===== src/rtl/uart_rx_os.sv =====
// Oversampling UART receiver: synchronises rxd, validates start bits, majority-votes each bit mid-cell,
// and holds LSB-first words behind a valid/ack register. Optional parity stage: define UART_RX_PARITY_EN.
module uart_rx_os #(
    parameter int DATABITS    = 8,
    parameter int OVERSAMPLE  = 16,
    parameter int SYNC_STAGES = 2,
    parameter int ODD_PARITY  = 0
) (
    input  logic                clk,
    input  logic                rst,
    input  logic                tick,
    input  logic                rxd,
    input  logic                rx_ack,
    output logic [DATABITS-1:0] rx_data,
    output logic                rx_valid,
    output logic                rx_ferr,
    output logic                rx_perr,
    output logic                rx_ovr,
    output logic                busy
);
    localparam int CW = $clog2(OVERSAMPLE);
    localparam int BW = $clog2(DATABITS + 1);
    localparam logic [CW-1:0] CNT_LAST = CW'(OVERSAMPLE - 1);
    localparam logic [CW-1:0] CNT_V0   = CW'(OVERSAMPLE / 2 - 1);
    localparam logic [CW-1:0] CNT_V1   = CW'(OVERSAMPLE / 2);
    localparam logic [CW-1:0] CNT_DEC  = CW'(OVERSAMPLE / 2 + 1);
    localparam logic [BW-1:0] BITS_ALL = BW'(DATABITS);

    typedef enum logic [2:0] {S_IDLE, S_START, S_DATA, S_PARITY, S_STOP, S_BREAK} state_t;

    logic [SYNC_STAGES-1:0] sync_q;
    state_t                 state_q;
    logic [CW-1:0]          cnt_q, cnt_d;
    logic [BW-1:0]          bitcnt_q;
    logic [1:0]             samp_q;
    logic [DATABITS-1:0]    shift_q;
    logic                   commit_q, cferr_q, busy_q;
    logic [DATABITS-1:0]    rx_data_q;
    logic                   rx_valid_q, ferr_q, ovr_q;
    logic                   rxd_s, vote, is_dec, is_last;

    assign rxd_s   = sync_q[SYNC_STAGES-1];
    assign is_dec  = (cnt_q == CNT_DEC);
    assign is_last = (cnt_q == CNT_LAST);

    always_comb begin
        cnt_d = is_last ? '0 : cnt_q + 1'b1;
        vote  = (samp_q[0] & samp_q[1]) | (samp_q[0] & rxd_s) | (samp_q[1] & rxd_s);
    end

    always_ff @(posedge clk) begin
        if (rst) sync_q <= '1;
        else     sync_q <= {sync_q[SYNC_STAGES-2:0], rxd};
    end

    // The third vote is the live synchronised sample taken at the decision tick.
    always_ff @(posedge clk) begin
        if (tick && cnt_q == CNT_V0) samp_q[0] <= rxd_s;
        if (tick && cnt_q == CNT_V1) samp_q[1] <= rxd_s;
        if (tick && state_q == S_DATA && is_dec) shift_q <= {vote, shift_q[DATABITS-1:1]};
    end

`ifdef UART_RX_PARITY_EN
    logic cperr_q, perr_q;
    localparam logic ODD = 1'(ODD_PARITY);
`else
    logic unused_odd;
    assign unused_odd = 1'(ODD_PARITY);
`endif

    always_ff @(posedge clk) begin
        if (rst) begin
            state_q  <= S_IDLE;
            cnt_q    <= '0;
            bitcnt_q <= '0;
            commit_q <= 1'b0;
            cferr_q  <= 1'b0;
            busy_q   <= 1'b0;
`ifdef UART_RX_PARITY_EN
            cperr_q  <= 1'b0;
`endif
        end else begin
            commit_q <= 1'b0;
            if (tick) begin
                case (state_q)
                    S_IDLE: if (!rxd_s) begin
                        state_q <= S_START;
                        cnt_q   <= '0;
                        busy_q  <= 1'b1;
                    end
                    S_START: begin
                        cnt_q <= cnt_d;
                        if (is_dec && vote) begin
                            state_q <= S_IDLE;
                            busy_q  <= 1'b0;
                        end else if (is_last) begin
                            state_q  <= S_DATA;
                            bitcnt_q <= '0;
`ifdef UART_RX_PARITY_EN
                            cperr_q  <= 1'b0;
`endif
                        end
                    end
                    S_DATA: begin
                        cnt_q <= cnt_d;
                        if (is_dec) bitcnt_q <= bitcnt_q + 1'b1;
                        if (is_last && bitcnt_q == BITS_ALL) begin
`ifdef UART_RX_PARITY_EN
                            state_q <= S_PARITY;
`else
                            state_q <= S_STOP;
`endif
                        end
                    end
`ifdef UART_RX_PARITY_EN
                    S_PARITY: begin
                        cnt_q <= cnt_d;
                        if (is_dec) cperr_q <= vote ^ (^shift_q) ^ ODD;
                        if (is_last) state_q <= S_STOP;
                    end
`endif
                    // Stop is decided mid-cell so the next start edge is never missed.
                    S_STOP: begin
                        cnt_q <= cnt_d;
                        if (is_dec) begin
                            commit_q <= 1'b1;
                            cferr_q  <= ~vote;
                            state_q  <= vote ? S_IDLE : S_BREAK;
                            busy_q   <= ~vote;
                        end
                    end
                    S_BREAK: if (rxd_s) begin
                        state_q <= S_IDLE;
                        busy_q  <= 1'b0;
                    end
                    default: begin
                        state_q <= S_IDLE;
                        busy_q  <= 1'b0;
                    end
                endcase
            end
        end
    end

    always_ff @(posedge clk) begin
        if (rst) begin
            rx_data_q  <= '0;
            rx_valid_q <= 1'b0;
            ferr_q     <= 1'b0;
            ovr_q      <= 1'b0;
`ifdef UART_RX_PARITY_EN
            perr_q     <= 1'b0;
`endif
        end else if (commit_q) begin
            rx_data_q  <= shift_q;
            rx_valid_q <= 1'b1;
            ferr_q     <= cferr_q;
            ovr_q      <= rx_valid_q & ~rx_ack;
`ifdef UART_RX_PARITY_EN
            perr_q     <= cperr_q;
`endif
        end else if (rx_ack && rx_valid_q) begin
            rx_valid_q <= 1'b0;
            ovr_q      <= 1'b0;
        end
    end

    assign rx_data  = rx_data_q;
    assign rx_valid = rx_valid_q;
    assign rx_ferr  = ferr_q;
    assign rx_ovr   = ovr_q;
    assign busy     = busy_q;
`ifdef UART_RX_PARITY_EN
    assign rx_perr  = perr_q;
`else
    assign rx_perr  = 1'b0;
`endif
endmodule

===== config.mk =====
export PLATFORM = ihp-sg13g2
export DESIGN_NAME = uart_rx_os
export DESIGN_NICKNAME = d
export VERILOG_FILES = /design/src/rtl/uart_rx_os.sv
export SDC_FILE = /design/constraint.sdc
export NUM_CORES = 1
export LEC_CHECK = 0
export BUFFER_PORTS_ARGS = -buffer_cell sg13g2_buf_2
export CORE_UTILIZATION = 52
export CTS_CLUSTER_DIAMETER = 200
export DETAILED_ROUTE_END_ITERATION = 8
export PLACE_DENSITY_LB_ADDON = 0.2
export SLEW_MARGIN = 20
export SYNTH_ARGS = -nofsm -noshare
export SYNTH_HDL_FRONTEND = slang
export SYNTH_SLANG_ARGS = --single-unit

===== constraint.sdc =====
create_clock -name clk -period 1.2 [get_ports clk]
set_input_delay 0 -clock clk [delete_from_list [all_inputs] [get_ports clk]]
set_output_delay 0 -clock clk [all_outputs]
set_load 0.01 [all_outputs]

==> results of run 1 <==
## cell type report
type | count | area [sq um]
Tie cell | 38 | 275.8
Clock inverter | 3 | 16.33
Multi-Input combinational cell | 133 | 1348
Inverter | 6 | 34.47
Clock buffer | 13 | 159.7
Timing Repair Buffer | 54 | 499.0
Sequential cell | 37 | 1818
Fill cell | 293 | 1800
## worst min-delay path by stage
stage,from,end,slack (ns),cells after the start
after CTS,sync_q[0],sync_q[1],0.30,1
after global placement,rx_ack,rx_ovr,0.16,2
after floorplan,rx_ack,rx_ovr,0.09,1
final,sync_q[0],sync_q[1],0.29,1
after global routing,rst,rx_data[6],0.30,3
after detailed placement,rx_ack,rx_ovr,0.16,2
## cell usage after synthesis, types with 2 or more instances
cell and number:
sg13g2_nand2_1 20, sg13g2_dfrbpq_1 37, sg13g2_nand3b_1 3, sg13g2_nor2_1 14
sg13g2_nand2b_1 16, sg13g2_a21oi_1 22, sg13g2_nor2b_1 4, sg13g2_mux2_1 11
sg13g2_nand3_1 5, sg13g2_inv_1 5, sg13g2_and2_1 2, sg13g2_nor4_1 4
sg13g2_a221oi_1 2, sg13g2_o21ai_1 10, sg13g2_nor3_1 5, sg13g2_or2_1 4
sg13g2_nand2b_2 2, sg13g2_nand4_1 2, sg13g2_buf_1 7
## report_power, final
| part | internal (mW) | switching, mW |
|---|---|---|
| combinational | 0.0448 | 0.0721 |
| sequential | 1.67 | 0.00570 |
| clock | 0.319 | 0.286 |
## critical path, delay by kind of cell (launching register included)
kind,cells,cell delay [ns]
AOI/OAI and AO/OA,3,0.23
DFF,1,0.22
buffers and inverters,2,0.25
and+or+nand+nor,3,0.37
## logic make-up after synthesis
family	after synthesis
AND/OR/NAND/NOR	86
AO/OA/AOI/OAI	36
buffers and inverters	14
multiplexers	11
other	2
flip-flops	37
## cell usage in the layout, fill, tap and decap left out, drive strengths merged, types with 3 or more instances in the layout
master / n
buf: 62
tiehi: 37
dfrbpq: 37
a21oi: 23
nand2: 21
nand2b: 18
nor2: 14
mux2: 11
o21ai: 10
inv: 9
nand3: 5
nor3: 5
dlygate4sd3: 5
nor4: 5
or2: 4
nor2b: 4
nand3b: 3
## sequential cells by signal (all words and copies together) (netlist names)
signal / count
bitcnt_q: 4
busy: 1
cferr_q: 1
cnt_q: 4
commit_q: 1
rx_data: 8
rx_ferr: 1
rx_ovr: 1
rx_valid: 1
samp_q: 2
shift_q: 8
state_q: 3
sync_q: 2
## metal layers
metal | routed length [um] | share of wire (%)
Metal2 | 3045 | 58
Metal3 | 2050 | 39
Metal4 | 156 | 3.0
Metal5 | 0 | 0
## through the flow
step                setup TNS [ns]  area (sq um)  setup WS (ns)  instances
floorplan                 -0.02050          3509       -0.02050        222
global placement                 0          3803        0.04369        256
detailed placement      -0.0006216          3803     -0.0006216        256
CTS                              0          4061       0.001826        277
global route               -0.8377          4151        -0.1112        284
finish                   -0.006399          4151      -0.003827        284
## what timing repair did
item,CTS,global route
pin swaps,1,6
hold buffers,5,0
hold endpoints to repair,6,0
setup endpoints to repair,2,16
setup buffers,0,8
resized for setup,0,9
==> run_summary.xml, run 1 <==
<?xml version="1.0" encoding="UTF-8"?>
<metrics>
  <group name="route">
    <metric name="detailed_route_drc_error_count" unit="">0</metric>
    <metric name="vias_per_cell" unit="">5.261</metric>
    <metric name="drt_iter0_markers" unit="">97</metric>
    <metric name="via_count" unit="">1494</metric>
    <metric name="detailedRoute.firstPassIterationCount" unit="">4</metric>
    <metric name="detail-route-antenna-nets" unit="">0</metric>
    <metric name="detail_route.wirelength" unit="um">5252</metric>
    <metric name="mean_routed_wirelength_per_cell" unit="um">18.49</metric>
  </group>
  <group name="sta">
    <metric name="final_max_slew_viol_count" unit="">0</metric>
    <metric name="whs" unit="ns">0.2915</metric>
    <metric name="timing.clock.skew" unit="ns">0.007757</metric>
    <metric name="setup_slack_after_layout" unit="ns">-0.003827</metric>
    <metric name="maxClockFrequency" unit="MHz">830.7</metric>
    <metric name="finalCriticalPeriod" unit="ns">1.204</metric>
    <metric name="final_hold_viol_count" unit="">0</metric>
    <metric name="layout_worst_path_cycle_share" unit="%">100.3</metric>
    <metric name="setup_viol" unit="">2</metric>
    <metric name="tightestPinTransition" unit="ns">0.2001</metric>
    <metric name="timing.max_slew.rel_slack" unit="%">92.02</metric>
    <metric name="grt_setup_unrepaired" unit="">yes</metric>
    <metric name="fanout_violations" unit="">0</metric>
  </group>
  <group name="floorplan">
    <metric name="n_tap_cell" unit="">0</metric>
    <metric name="std_cell_rows" unit="">20</metric>
    <metric name="die_area" unit="sq um">13000</metric>
    <metric name="core_area" unit="sq um">5951</metric>
    <metric name="floorplan.initialDensity" unit="%">54.54</metric>
    <metric name="fp.dieH" unit="um">114.0</metric>
    <metric name="die_outline_width" unit="um">114.0</metric>
    <metric name="num_io_pins" unit="">18</metric>
  </group>
  <group name="worst_setup_path">
    <metric name="ff2ff_setup_slack" unit="ns">-0.004</metric>
    <metric name="startpoint" unit="">state_q[1]</metric>
    <metric name="r2r-start" unit="">state_q[1]</metric>
    <metric name="critical_path.cell_chain" unit="">nor2b_2 -&gt; nand2_2 -&gt; o21ai_1 -&gt; buf_1 -&gt; nand4_1 -&gt; buf_4 -&gt; o21ai_1 -&gt; a21oi_1</metric>
    <metric name="critical_path_endpoint_category" unit="">flip-flop</metric>
    <metric name="cpMostUsedCell" unit="">sg13g2_o21ai_1</metric>
    <metric name="last_element_of_the_critical_path" unit="">bitcnt_q[1]</metric>
    <metric name="critical_path_required" unit="ns">1.30</metric>
    <metric name="critPathMaxStageDelay" unit="ns">0.22</metric>
    <metric name="timing.critical_path.fanout_max" unit="">5</metric>
    <metric name="worst_r2r_path_depth" unit="">8</metric>
    <metric name="timing.critical_path.from_type" unit="">flip-flop</metric>
    <metric name="critical_r2r_capture" unit="">bitcnt_q[1]</metric>
    <metric name="crit_path_arrival_time" unit="ns">1.31</metric>
    <metric name="path_class" unit="">reg2reg</metric>
    <metric name="critical-path-slowest-cell" unit="">sg13g2_dfrbpq_1</metric>
  </group>
  <group name="cts">
    <metric name="numCtsBuffers" unit="">9</metric>
    <metric name="h-tree-depth" unit="">3</metric>
    <metric name="cts_tree" unit="">done</metric>
    <metric name="clock_path_buffers" unit="">2</metric>
    <metric name="clkSinkCount" unit="">37</metric>
    <metric name="clock-root-buffer" unit="">sg13g2_buf_4</metric>
    <metric name="clkTransAtPathRegs" unit="ns">0.05</metric>
    <metric name="worstSkewPairLatency" unit="ns">0.22</metric>
  </group>
  <group name="power">
    <metric name="irDropWorstVdd" unit="mV">2.891</metric>
    <metric name="leakage" unit="nW">132.1</metric>
    <metric name="report.power.total" unit="mW">2.402</metric>
    <metric name="pwr_density" unit="nW/um^2">578.6</metric>
  </group>
  <group name="grt">
    <metric name="initial_antenna_violation_count" unit="">0</metric>
    <metric name="grt_most_used_layer" unit="">Metal2</metric>
    <metric name="grt.total_usage" unit="%">5.808</metric>
    <metric name="use_metal3" unit="%">8.532</metric>
    <metric name="globalRoutemetal2Util" unit="%">15.55</metric>
    <metric name="grt_start_max_net_pins" unit="">9</metric>
    <metric name="grt_pass1_vias" unit="">1502</metric>
    <metric name="grt_pass1_wl" unit="um">8301</metric>
    <metric name="grt_overflow_total" unit="">0</metric>
    <metric name="groute.layer.metal4.usage" unit="%">0</metric>
  </group>
  <group name="status">
    <metric name="outcome" unit="">complete, but fails checks</metric>
    <metric name="failed_checks" unit="">negative setup slack</metric>
  </group>
  <group name="logic_synthesis">
    <metric name="netlist.area_leader.share" unit="%">55.84</metric>
    <metric name="mappedNetlistArea" unit="sq um">3246</metric>
    <metric name="synthDominantAreaCellType" unit="">sg13g2_dfrbpq_1</metric>
    <metric name="synth-simple-area-share" unit="%">24.04</metric>
    <metric name="top_post_synthesis_cells_by_area" unit="">sg13g2_dfrbpq_1 56%, sg13g2_a21oi_1 6.1%, sg13g2_mux2_1 6.1%</metric>
    <metric name="synthesis.area_per_instance" unit="sq um">17.45</metric>
    <metric name="synth_compound_area_share" unit="%">10.62</metric>
    <metric name="synth.mux.area_fraction" unit="%">6.149</metric>
    <metric name="synth-seq-area-share" unit="%">55.84</metric>
    <metric name="primary_ff_master_synth" unit="">sg13g2_dfrbpq_1</metric>
    <metric name="yosys.area_share.xor_xnor" unit="%">0</metric>
    <metric name="syn_inst" unit="">186</metric>
    <metric name="synth.ff_latch_count" unit="">37</metric>
    <metric name="yosys_warnings" unit="">1</metric>
    <metric name="synth_comb_area_leader" unit="">simple AND/OR/NAND/NOR gates</metric>
    <metric name="synth.lib_cells_used.distinct" unit="">30</metric>
  </group>
  <group name="placed_design">
    <metric name="place.port_buffers" unit="">16</metric>
    <metric name="routability_driven_placement_congestion_ratio" unit="">0.4548</metric>
    <metric name="post-dp-hpwl" unit="um">3679</metric>
  </group>
  <group name="finish">
    <metric name="flow.area_growth_from_synthesis" unit="%">27.89</metric>
    <metric name="final_design_utilization" unit="%">69.76</metric>
    <metric name="finalNetCount" unit="">284</metric>
    <metric name="share_of_layout_cells_above_drive_strength_1" unit="%">16.20</metric>
    <metric name="antennaDiodeCount" unit="">0</metric>
  </group>
  <group name="job">
    <metric name="cap_viol_max_count" unit="">0</metric>
  </group>
  <group name="worst_hold_path">
    <metric name="min_path_type" unit="">reg2reg</metric>
  </group>
</metrics>
(Power assumes the default switching activity.)
==> run 2, diff against run 1 <==
--- a/config.mk
+++ b/config.mk
@@ -5,11 +5,12 @@
 export SDC_FILE = /design/constraint.sdc
 export NUM_CORES = 1
 export LEC_CHECK = 0
+export ABC_AREA = 1
 export BUFFER_PORTS_ARGS = -buffer_cell sg13g2_buf_2
 export CORE_UTILIZATION = 52
 export CTS_CLUSTER_DIAMETER = 200
 export DETAILED_ROUTE_END_ITERATION = 8
-export PLACE_DENSITY_LB_ADDON = 0.2
+export PLACE_DENSITY = 0.77
 export SLEW_MARGIN = 20
 export SYNTH_ARGS = -nofsm -noshare
 export SYNTH_HDL_FRONTEND = slang
==> run_summary.xml, run 2 <==
<?xml version="1.0" encoding="UTF-8"?>
<metrics>
  <group name="status">
    <metric name="outcome" unit="">complete, no violations</metric>
  </group>
  <group name="placed_design">
    <metric name="dpl_cell_area" unit="sq um">3685</metric>
    <metric name="place.port_buffers" unit="">16</metric>
    <metric name="place.detailed.instances" unit="">271</metric>
    <metric name="post-dp-hpwl" unit="um">3798</metric>
    <metric name="routability_driven_placement_congestion_ratio" unit="">0.4526</metric>
  </group>
  <group name="power">
    <metric name="pwr_density" unit="nW/um^2">763.5</metric>
    <metric name="leakage" unit="nW">141.2</metric>
    <metric name="internal_power" unit="mW">2.290</metric>
    <metric name="power_frac_comb" unit="%">20.3</metric>
    <metric name="power.sequential.fraction" unit="%">61.2</metric>
    <metric name="switching_share" unit="%">24.23</metric>
    <metric name="irDropWorstVdd" unit="mV">5.576</metric>
    <metric name="report.power.total" unit="mW">3.023</metric>
    <metric name="clock_power_share" unit="%">18.4</metric>
    <metric name="sw_power" unit="uW">732.4</metric>
  </group>
  <group name="worst_setup_path">
    <metric name="timing.critical_path.from_type" unit="">flip-flop</metric>
    <metric name="timing.critical_path.fanout_max" unit="">6</metric>
    <metric name="worst_r2r_path_depth" unit="">8</metric>
    <metric name="path_class" unit="">reg2reg</metric>
    <metric name="ff2ff_setup_slack" unit="ns">0.12</metric>
    <metric name="r2r-start" unit="">state_q[0]</metric>
    <metric name="critical_r2r_capture" unit="">bitcnt_q[3]</metric>
    <metric name="critical_path_required" unit="ns">1.31</metric>
    <metric name="crit_path_arrival_time" unit="ns">1.19</metric>
    <metric name="critical_path_endpoint_category" unit="">flip-flop</metric>
  </group>
  <group name="floorplan">
    <metric name="die_area" unit="sq um">13040</metric>
    <metric name="std_cell_rows" unit="">20</metric>
    <metric name="num_io_pins" unit="">18</metric>
    <metric name="fp.dieH" unit="um">114.2</metric>
    <metric name="core_area" unit="sq um">5951</metric>
    <metric name="n_tap_cell" unit="">0</metric>
    <metric name="die_outline_width" unit="um">114.2</metric>
    <metric name="floorplan.initialDensity" unit="%">54.79</metric>
  </group>
  <group name="grt">
    <metric name="grt.total_usage" unit="%">5.985</metric>
    <metric name="initial_antenna_violation_count" unit="">0</metric>
    <metric name="grt_overflow_total" unit="">0</metric>
    <metric name="grt_pass1_vias" unit="">1524</metric>
    <metric name="grt_pass1_wl" unit="um">8467</metric>
    <metric name="grt_start_max_net_pins" unit="">9</metric>
  </group>
  <group name="cts">
    <metric name="clock-root-buffer" unit="">sg13g2_buf_4</metric>
    <metric name="clock_path_buffers" unit="">2</metric>
    <metric name="worstSkewPairLatency" unit="ns">0.22</metric>
    <metric name="clkTransAtPathRegs" unit="ns">0.04</metric>
    <metric name="cts_tree" unit="">done</metric>
    <metric name="h-tree-depth" unit="">3</metric>
    <metric name="clkSinkCount" unit="">37</metric>
    <metric name="numCtsBuffers" unit="">9</metric>
  </group>
  <group name="finish">
    <metric name="final_common_cell" unit="">sg13g2_tiehi</metric>
    <metric name="layout.cell_area.non_filler" unit="sq um">3959</metric>
    <metric name="antennaDiodeCount" unit="">0</metric>
    <metric name="flow.area_growth_from_synthesis" unit="%">21.42</metric>
    <metric name="finalNetCount" unit="">296</metric>
    <metric name="final_cell_mix" unit="">37 x sg13g2_tiehi, 36 x sg13g2_dfrbpq_1, 31 x sg13g2_inv_1, 30 x sg13g2_nand2_1, 29 x sg13g2_a21oi_1</metric>
    <metric name="share_of_layout_cells_above_drive_strength_1" unit="%">14.73</metric>
    <metric name="cell_count_final_fillers_out" unit="">292</metric>
  </group>
  <group name="job">
    <metric name="cap_viol_max_count" unit="">0</metric>
  </group>
  <group name="sta">
    <metric name="fanout_violations" unit="">0</metric>
    <metric name="layout_worst_path_cycle_share" unit="%">90.27</metric>
    <metric name="timing.clock.skew" unit="ns">0.007286</metric>
    <metric name="final_hold_viol_count" unit="">0</metric>
    <metric name="totalNegativeSetupSlack" unit="ns">0</metric>
    <metric name="maxClockFrequency" unit="MHz">923.1</metric>
    <metric name="finalCriticalPeriod" unit="ns">1.083</metric>
    <metric name="final_max_slew_viol_count" unit="">0</metric>
    <metric name="timing.max_slew.rel_slack" unit="%">92.91</metric>
    <metric name="tightestPinTransition" unit="ns">0.1777</metric>
    <metric name="whs" unit="ns">0.02277</metric>
    <metric name="setup_viol" unit="">0</metric>
  </group>
  <group name="route">
    <metric name="mean_routed_wirelength_per_cell" unit="um">17.47</metric>
    <metric name="vias_per_cell" unit="">5.099</metric>
    <metric name="drt_iter0_markers" unit="">91</metric>
    <metric name="via_count" unit="">1489</metric>
    <metric name="detailed_route_drc_error_count" unit="">0</metric>
    <metric name="detailedRoute.firstPassIterationCount" unit="">5</metric>
    <metric name="detail-route-antenna-nets" unit="">0</metric>
    <metric name="detail_route.wirelength" unit="um">5101</metric>
  </group>
  <group name="logic_synthesis">
    <metric name="synth.lib_cells_used.distinct" unit="">20</metric>
    <metric name="synth.ff_latch_count" unit="">37</metric>
    <metric name="synthesis.area_per_instance" unit="sq um">15.38</metric>
    <metric name="syn_inst" unit="">212</metric>
    <metric name="mappedNetlistArea" unit="sq um">3260</metric>
    <metric name="top_post_synthesis_cells_by_area" unit="">sg13g2_dfrbpq_1 56%, sg13g2_a21oi_1 8.1%, sg13g2_nand2_1 7.6%</metric>
    <metric name="netlist.area_leader.share" unit="%">55.59</metric>
    <metric name="synthDominantAreaCellType" unit="">sg13g2_dfrbpq_1</metric>
    <metric name="synth.cells.most_frequent" unit="">37 x sg13g2_dfrbpq_1, 34 x sg13g2_nand2_1, 29 x sg13g2_a21oi_1</metric>
    <metric name="yosys_warnings" unit="">1</metric>
    <metric name="synthMostInstantiatedCell" unit="">sg13g2_dfrbpq_1</metric>
    <metric name="synth-seq-area-share" unit="%">55.59</metric>
    <metric name="primary_ff_master_synth" unit="">sg13g2_dfrbpq_1</metric>
  </group>
  <group name="worst_hold_path">
    <metric name="worstHoldEndpoint" unit="">commit_q</metric>
    <metric name="hold_path.startpoint" unit="">tick</metric>
    <metric name="timing.hold.worst_path_depth" unit="">3</metric>
    <metric name="min_path_type" unit="">in2reg</metric>
  </group>
</metrics>
[run 2: kinds of logic after synthesis]
family | Yosys count | synth area share [%]
AOI/OAI and AO/OA | 52 | 14.64
DFF | 37 | 55.59
and+or+nand+nor | 87 | 22.31
buffers and inverters | 34 | 7.012
other | 2 | 0.4452
[run 2: per-stage QoR]
step,utilization [%],setup WS (ns)
3_5_place_dp,61.92,-0.02496
2_1_floorplan,-,0.1472
6_report,66.52,0.1167
5_1_grt,66.52,-0.02190
3_3_place_gp,61.92,-0.02163
4_1_cts,65.61,0.03339
[run 2: critical path, cell delays in order, from the launching register on]
cell and delay [ns]:
sg13g2_dfrbpq_1 0.24, sg13g2_nor2_2 0.07, sg13g2_nand2_2 0.05, sg13g2_buf_1 0.15, sg13g2_o21ai_1 0.09, sg13g2_a21oi_1 0.11, sg13g2_nand2_2 0.10, sg13g2_nor3_1 0.10
sg13g2_nor2b_1 0.05
[run 2: routing by layer]
layer,global-route usage [%],vias up,wire length [um]
Metal1,-,835,-
Metal2,15.33,635,2890
Metal3,9.325,19,2115
Metal4,0,0,96
Metal5,0,-,0
[run 2: timing repair]
item / 4_1_cts / 5_1_grt
setup endpoints to repair: 5 / 17
setup buffers: 3 / 3
gates resized for setup: 0 / 9
pin swaps: 1 / 1
gates cloned: 0 / 0
hold endpoints to repair: 5 / 0
hold buffers: 3 / 0
[run 2: how the worst max path moves through the flow]
stage               start          end  slack, ns  cells after the start
4_1_cts        state_q[0]     cnt_q[1]       0.03                      7
5_1_grt          cnt_q[2]   state_q[1]      -0.02                     11
3_3_place_gp   state_q[0]   shift_q[2]      -0.02                      6
2_1_floorplan  state_q[0]   shift_q[3]       0.15                      6
6_report       state_q[0]  bitcnt_q[3]       0.12                      8
3_5_place_dp   state_q[0]   shift_q[2]      -0.02                      6
[run 2: final cells by class]
| cell class | instances | area [sq um] |
|---|---|---|
| inverters | 28 | 152.4 |
| fillers | 301 | 1992 |
| clock inverters | 3 | 16.33 |
| flip-flops and latches | 37 | 1814 |
| multi-input cells | 139 | 1234 |
| tie cells | 38 | 275.8 |
| repair buffers | 38 | 335.7 |
| clock buffers | 9 | 130.6 |
[run 2: power groups by stage]
stage               sequential [mW]  combinational (mW)  clock [mW]
CTS                            1.84               0.570       0.577
detailed placement             1.86               0.557           0
floorplan                      1.85               0.420           0
global route                   1.86               0.700       0.627
global placement               1.86               0.553           0
finish                         1.85               0.614       0.557
==> run 3, diff against run 2 <==
--- a/config.mk
+++ b/config.mk
@@ -6,7 +6,7 @@
 export NUM_CORES = 1
 export LEC_CHECK = 0
 export ABC_AREA = 1
-export BUFFER_PORTS_ARGS = -buffer_cell sg13g2_buf_2
+export BUFFER_PORTS_ARGS = -buffer_cell sg13g2_buf_4
 export CORE_UTILIZATION = 52
 export CTS_CLUSTER_DIAMETER = 200
 export DETAILED_ROUTE_END_ITERATION = 8
==> run_summary.xml, run 3 (synthesis results as in run 2) <==
<?xml version="1.0" encoding="UTF-8"?>
<metrics>
  <group name="status">
    <metric name="outcome" unit="">complete, no violations</metric>
  </group>
  <group name="sta">
    <metric name="setup_viol" unit="">0</metric>
    <metric name="timing.clock.skew" unit="ns">0.004889</metric>
    <metric name="final_max_slew_viol_count" unit="">0</metric>
    <metric name="finalCriticalPeriod" unit="ns">1.084</metric>
    <metric name="setup_slack_after_layout" unit="ns">0.1165</metric>
    <metric name="maxClockFrequency" unit="MHz">922.9</metric>
    <metric name="timing.max_slew.rel_slack" unit="%">92.65</metric>
    <metric name="tightestPinTransition" unit="ns">0.1842</metric>
    <metric name="layout_worst_path_cycle_share" unit="%">90.29</metric>
    <metric name="final_hold_viol_count" unit="">0</metric>
    <metric name="fanout_violations" unit="">0</metric>
  </group>
  <group name="finish">
    <metric name="combined_area_of_the_multi_input_logic_cells" unit="sq um">1230</metric>
    <metric name="finalNetCount" unit="">300</metric>
    <metric name="cell_count_final_fillers_out" unit="">296</metric>
    <metric name="final_common_cell" unit="">sg13g2_tiehi</metric>
    <metric name="n_fill_cell" unit="">292</metric>
    <metric name="share_of_layout_cells_above_drive_strength_1" unit="%">14.19</metric>
    <metric name="antennaDiodeCount" unit="">0</metric>
    <metric name="flow.area_growth_from_synthesis" unit="%">24.82</metric>
    <metric name="final_cell_mix" unit="">37 x sg13g2_tiehi, 36 x sg13g2_dfrbpq_1, 31 x sg13g2_inv_1, 29 x sg13g2_nand2_1, 29 x sg13g2_a21oi_1</metric>
    <metric name="regArea" unit="sq um">1814</metric>
    <metric name="layout.cell_area.non_filler" unit="sq um">4070</metric>
  </group>
  <group name="cts">
    <metric name="clock_path_buffers" unit="">2</metric>
    <metric name="cts_tree" unit="">done</metric>
    <metric name="clkTransAtPathRegs" unit="ns">0.04</metric>
    <metric name="clkSinkCount" unit="">37</metric>
    <metric name="worstSkewPairLatency" unit="ns">0.23</metric>
    <metric name="numCtsBuffers" unit="">9</metric>
    <metric name="clock-root-buffer" unit="">sg13g2_buf_4</metric>
    <metric name="h-tree-depth" unit="">3</metric>
  </group>
  <group name="route">
    <metric name="drt_iter0_markers" unit="">82</metric>
    <metric name="detailedRoute.firstPassIterationCount" unit="">4</metric>
    <metric name="detail_route.wirelength" unit="um">5250</metric>
    <metric name="via_count" unit="">1504</metric>
    <metric name="vias_per_cell" unit="">5.081</metric>
    <metric name="detail-route-antenna-nets" unit="">0</metric>
    <metric name="mean_routed_wirelength_per_cell" unit="um">17.74</metric>
    <metric name="detailed_route_drc_error_count" unit="">0</metric>
  </group>
  <group name="floorplan">
    <metric name="fp.dieH" unit="um">114.2</metric>
    <metric name="n_tap_cell" unit="">0</metric>
    <metric name="die_outline_width" unit="um">114.2</metric>
    <metric name="die_area" unit="sq um">13040</metric>
    <metric name="std_cell_rows" unit="">20</metric>
    <metric name="core_area" unit="sq um">5951</metric>
    <metric name="num_io_pins" unit="">18</metric>
    <metric name="floorplan.initialDensity" unit="%">54.79</metric>
  </group>
  <group name="power">
    <metric name="pwr_density" unit="nW/um^2">752.5</metric>
    <metric name="leakage" unit="nW">136.8</metric>
    <metric name="irDropWorstVdd" unit="mV">15.40</metric>
  </group>
  <group name="grt">
    <metric name="grt_start_max_net_pins" unit="">9</metric>
    <metric name="grt_pass1_wl" unit="um">8683</metric>
    <metric name="grt.total_usage" unit="%">6.251</metric>
    <metric name="grt_pass1_vias" unit="">1475</metric>
    <metric name="initial_antenna_violation_count" unit="">0</metric>
    <metric name="grt_overflow_total" unit="">0</metric>
  </group>
  <group name="placed_design">
    <metric name="dpl_cell_area" unit="sq um">3779</metric>
    <metric name="post-dp-hpwl" unit="um">3973</metric>
    <metric name="routability_driven_placement_congestion_ratio" unit="">0.4517</metric>
    <metric name="place.detailed.instances" unit="">272</metric>
    <metric name="place.port_buffers" unit="">16</metric>
    <metric name="pre_cts_ws" unit="ns">-0.02574</metric>
  </group>
  <group name="worst_setup_path">
    <metric name="critical-path-slowest-cell" unit="">sg13g2_dfrbpq_1</metric>
    <metric name="crit_buf_inv" unit="">2</metric>
    <metric name="critical_path_cell_count" unit="">7</metric>
    <metric name="critical_path_required" unit="ns">1.30</metric>
    <metric name="path_class" unit="">reg2reg</metric>
    <metric name="critPathMaxStageDelay" unit="ns">0.22</metric>
    <metric name="worst_r2r_path_depth" unit="">7</metric>
    <metric name="timing.critical_path.fanout_max" unit="">8</metric>
    <metric name="top_delay_family_on_crit_path" unit="">simple AND/OR/NAND/NOR gates</metric>
    <metric name="crit_path_arrival_time" unit="ns">1.18</metric>
    <metric name="timing.critical_path.from_type" unit="">flip-flop</metric>
    <metric name="critical_path_endpoint_category" unit="">flip-flop</metric>
    <metric name="critical_path.cell_chain" unit="">nor2_2 -&gt; nand2_2 -&gt; nor4_2 -&gt; buf_1 -&gt; buf_1 -&gt; nand2_1 -&gt; o21ai_1</metric>
    <metric name="cpMostUsedCell" unit="">sg13g2_buf_1</metric>
  </group>
  <group name="worst_hold_path">
    <metric name="min_path_type" unit="">in2reg</metric>
    <metric name="timing.hold.worst_path_depth" unit="">3</metric>
  </group>
  <group name="job">
    <metric name="cap_viol_max_count" unit="">0</metric>
  </group>
</metrics>
run 3: cell count changes in the layout (fill, tap and decap cells not counted), sizes merged:
cell  delta
buf      +4
run 3: routing by layer:
metal | GRT usage [%] | wire length, um
Metal5 | 0 | 0
Metal2 | 16.77 | 3002
Metal4 | 0 | 113
Metal3 | 9.155 | 2134
run 3: cell type report:
cell class | count | area share (%)
sequential | 37 | 44.58
multi-input combinational | 139 | 30.23
timing repair buffer | 42 | 11.06
tie | 38 | 6.777
inverter | 28 | 3.745
clock buffer | 9 | 3.210
clock inverter | 3 | 0.4012
run 3: repair_timing:
action | CTS | global route
endpoints found under the hold margin | 7 | 0
setup endpoints to repair | 4 | 15
gates resized for setup | 0 | 8
setup buffers | 2 | 7
pin swaps | 1 | 2
hold buffers | 3 | 0
run 3: path summary, 6_finish.rpt:
kind / from / end / slack (ns)
setup / recovery: state_q[0] / shift_q[2] / 0.12
hold / removal: rx_ack / rx_ovr / 0.01
setup reg to reg: state_q[0] / shift_q[2] / 0.12
hold reg to reg: sync_q[0] / sync_q[1] / 0.27
run 3: worst min-delay path, delay by kind of cell:
| family | cells | cell delay, ns |
|---|---|---|
| AO/OA/AOI/OAI | 1 | 0.06 |
| buffers and inverters | 1 | 0.07 |
| AND/OR/NAND/NOR | 1 | 0.07 |
run 3: power by group:
part / switching (mW) / internal (mW)
logic: 0.405 / 0.244
clock network: 0.285 / 0.282
registers: 0.0597 / 1.79
run 3: through the flow:
step	hold slack [ns]	setup TNS, ns	util, %	total power, mW
global route	0.002479	-0.001235	68.38	3.231
global placement	0.1555	0	63.51	2.418
CTS	0.004251	0	67.07	3.015
floorplan	0.09675	0	-	2.271
detailed placement	0.1592	-0.05837	63.51	2.444
finish	0.01145	0	68.38	3.062
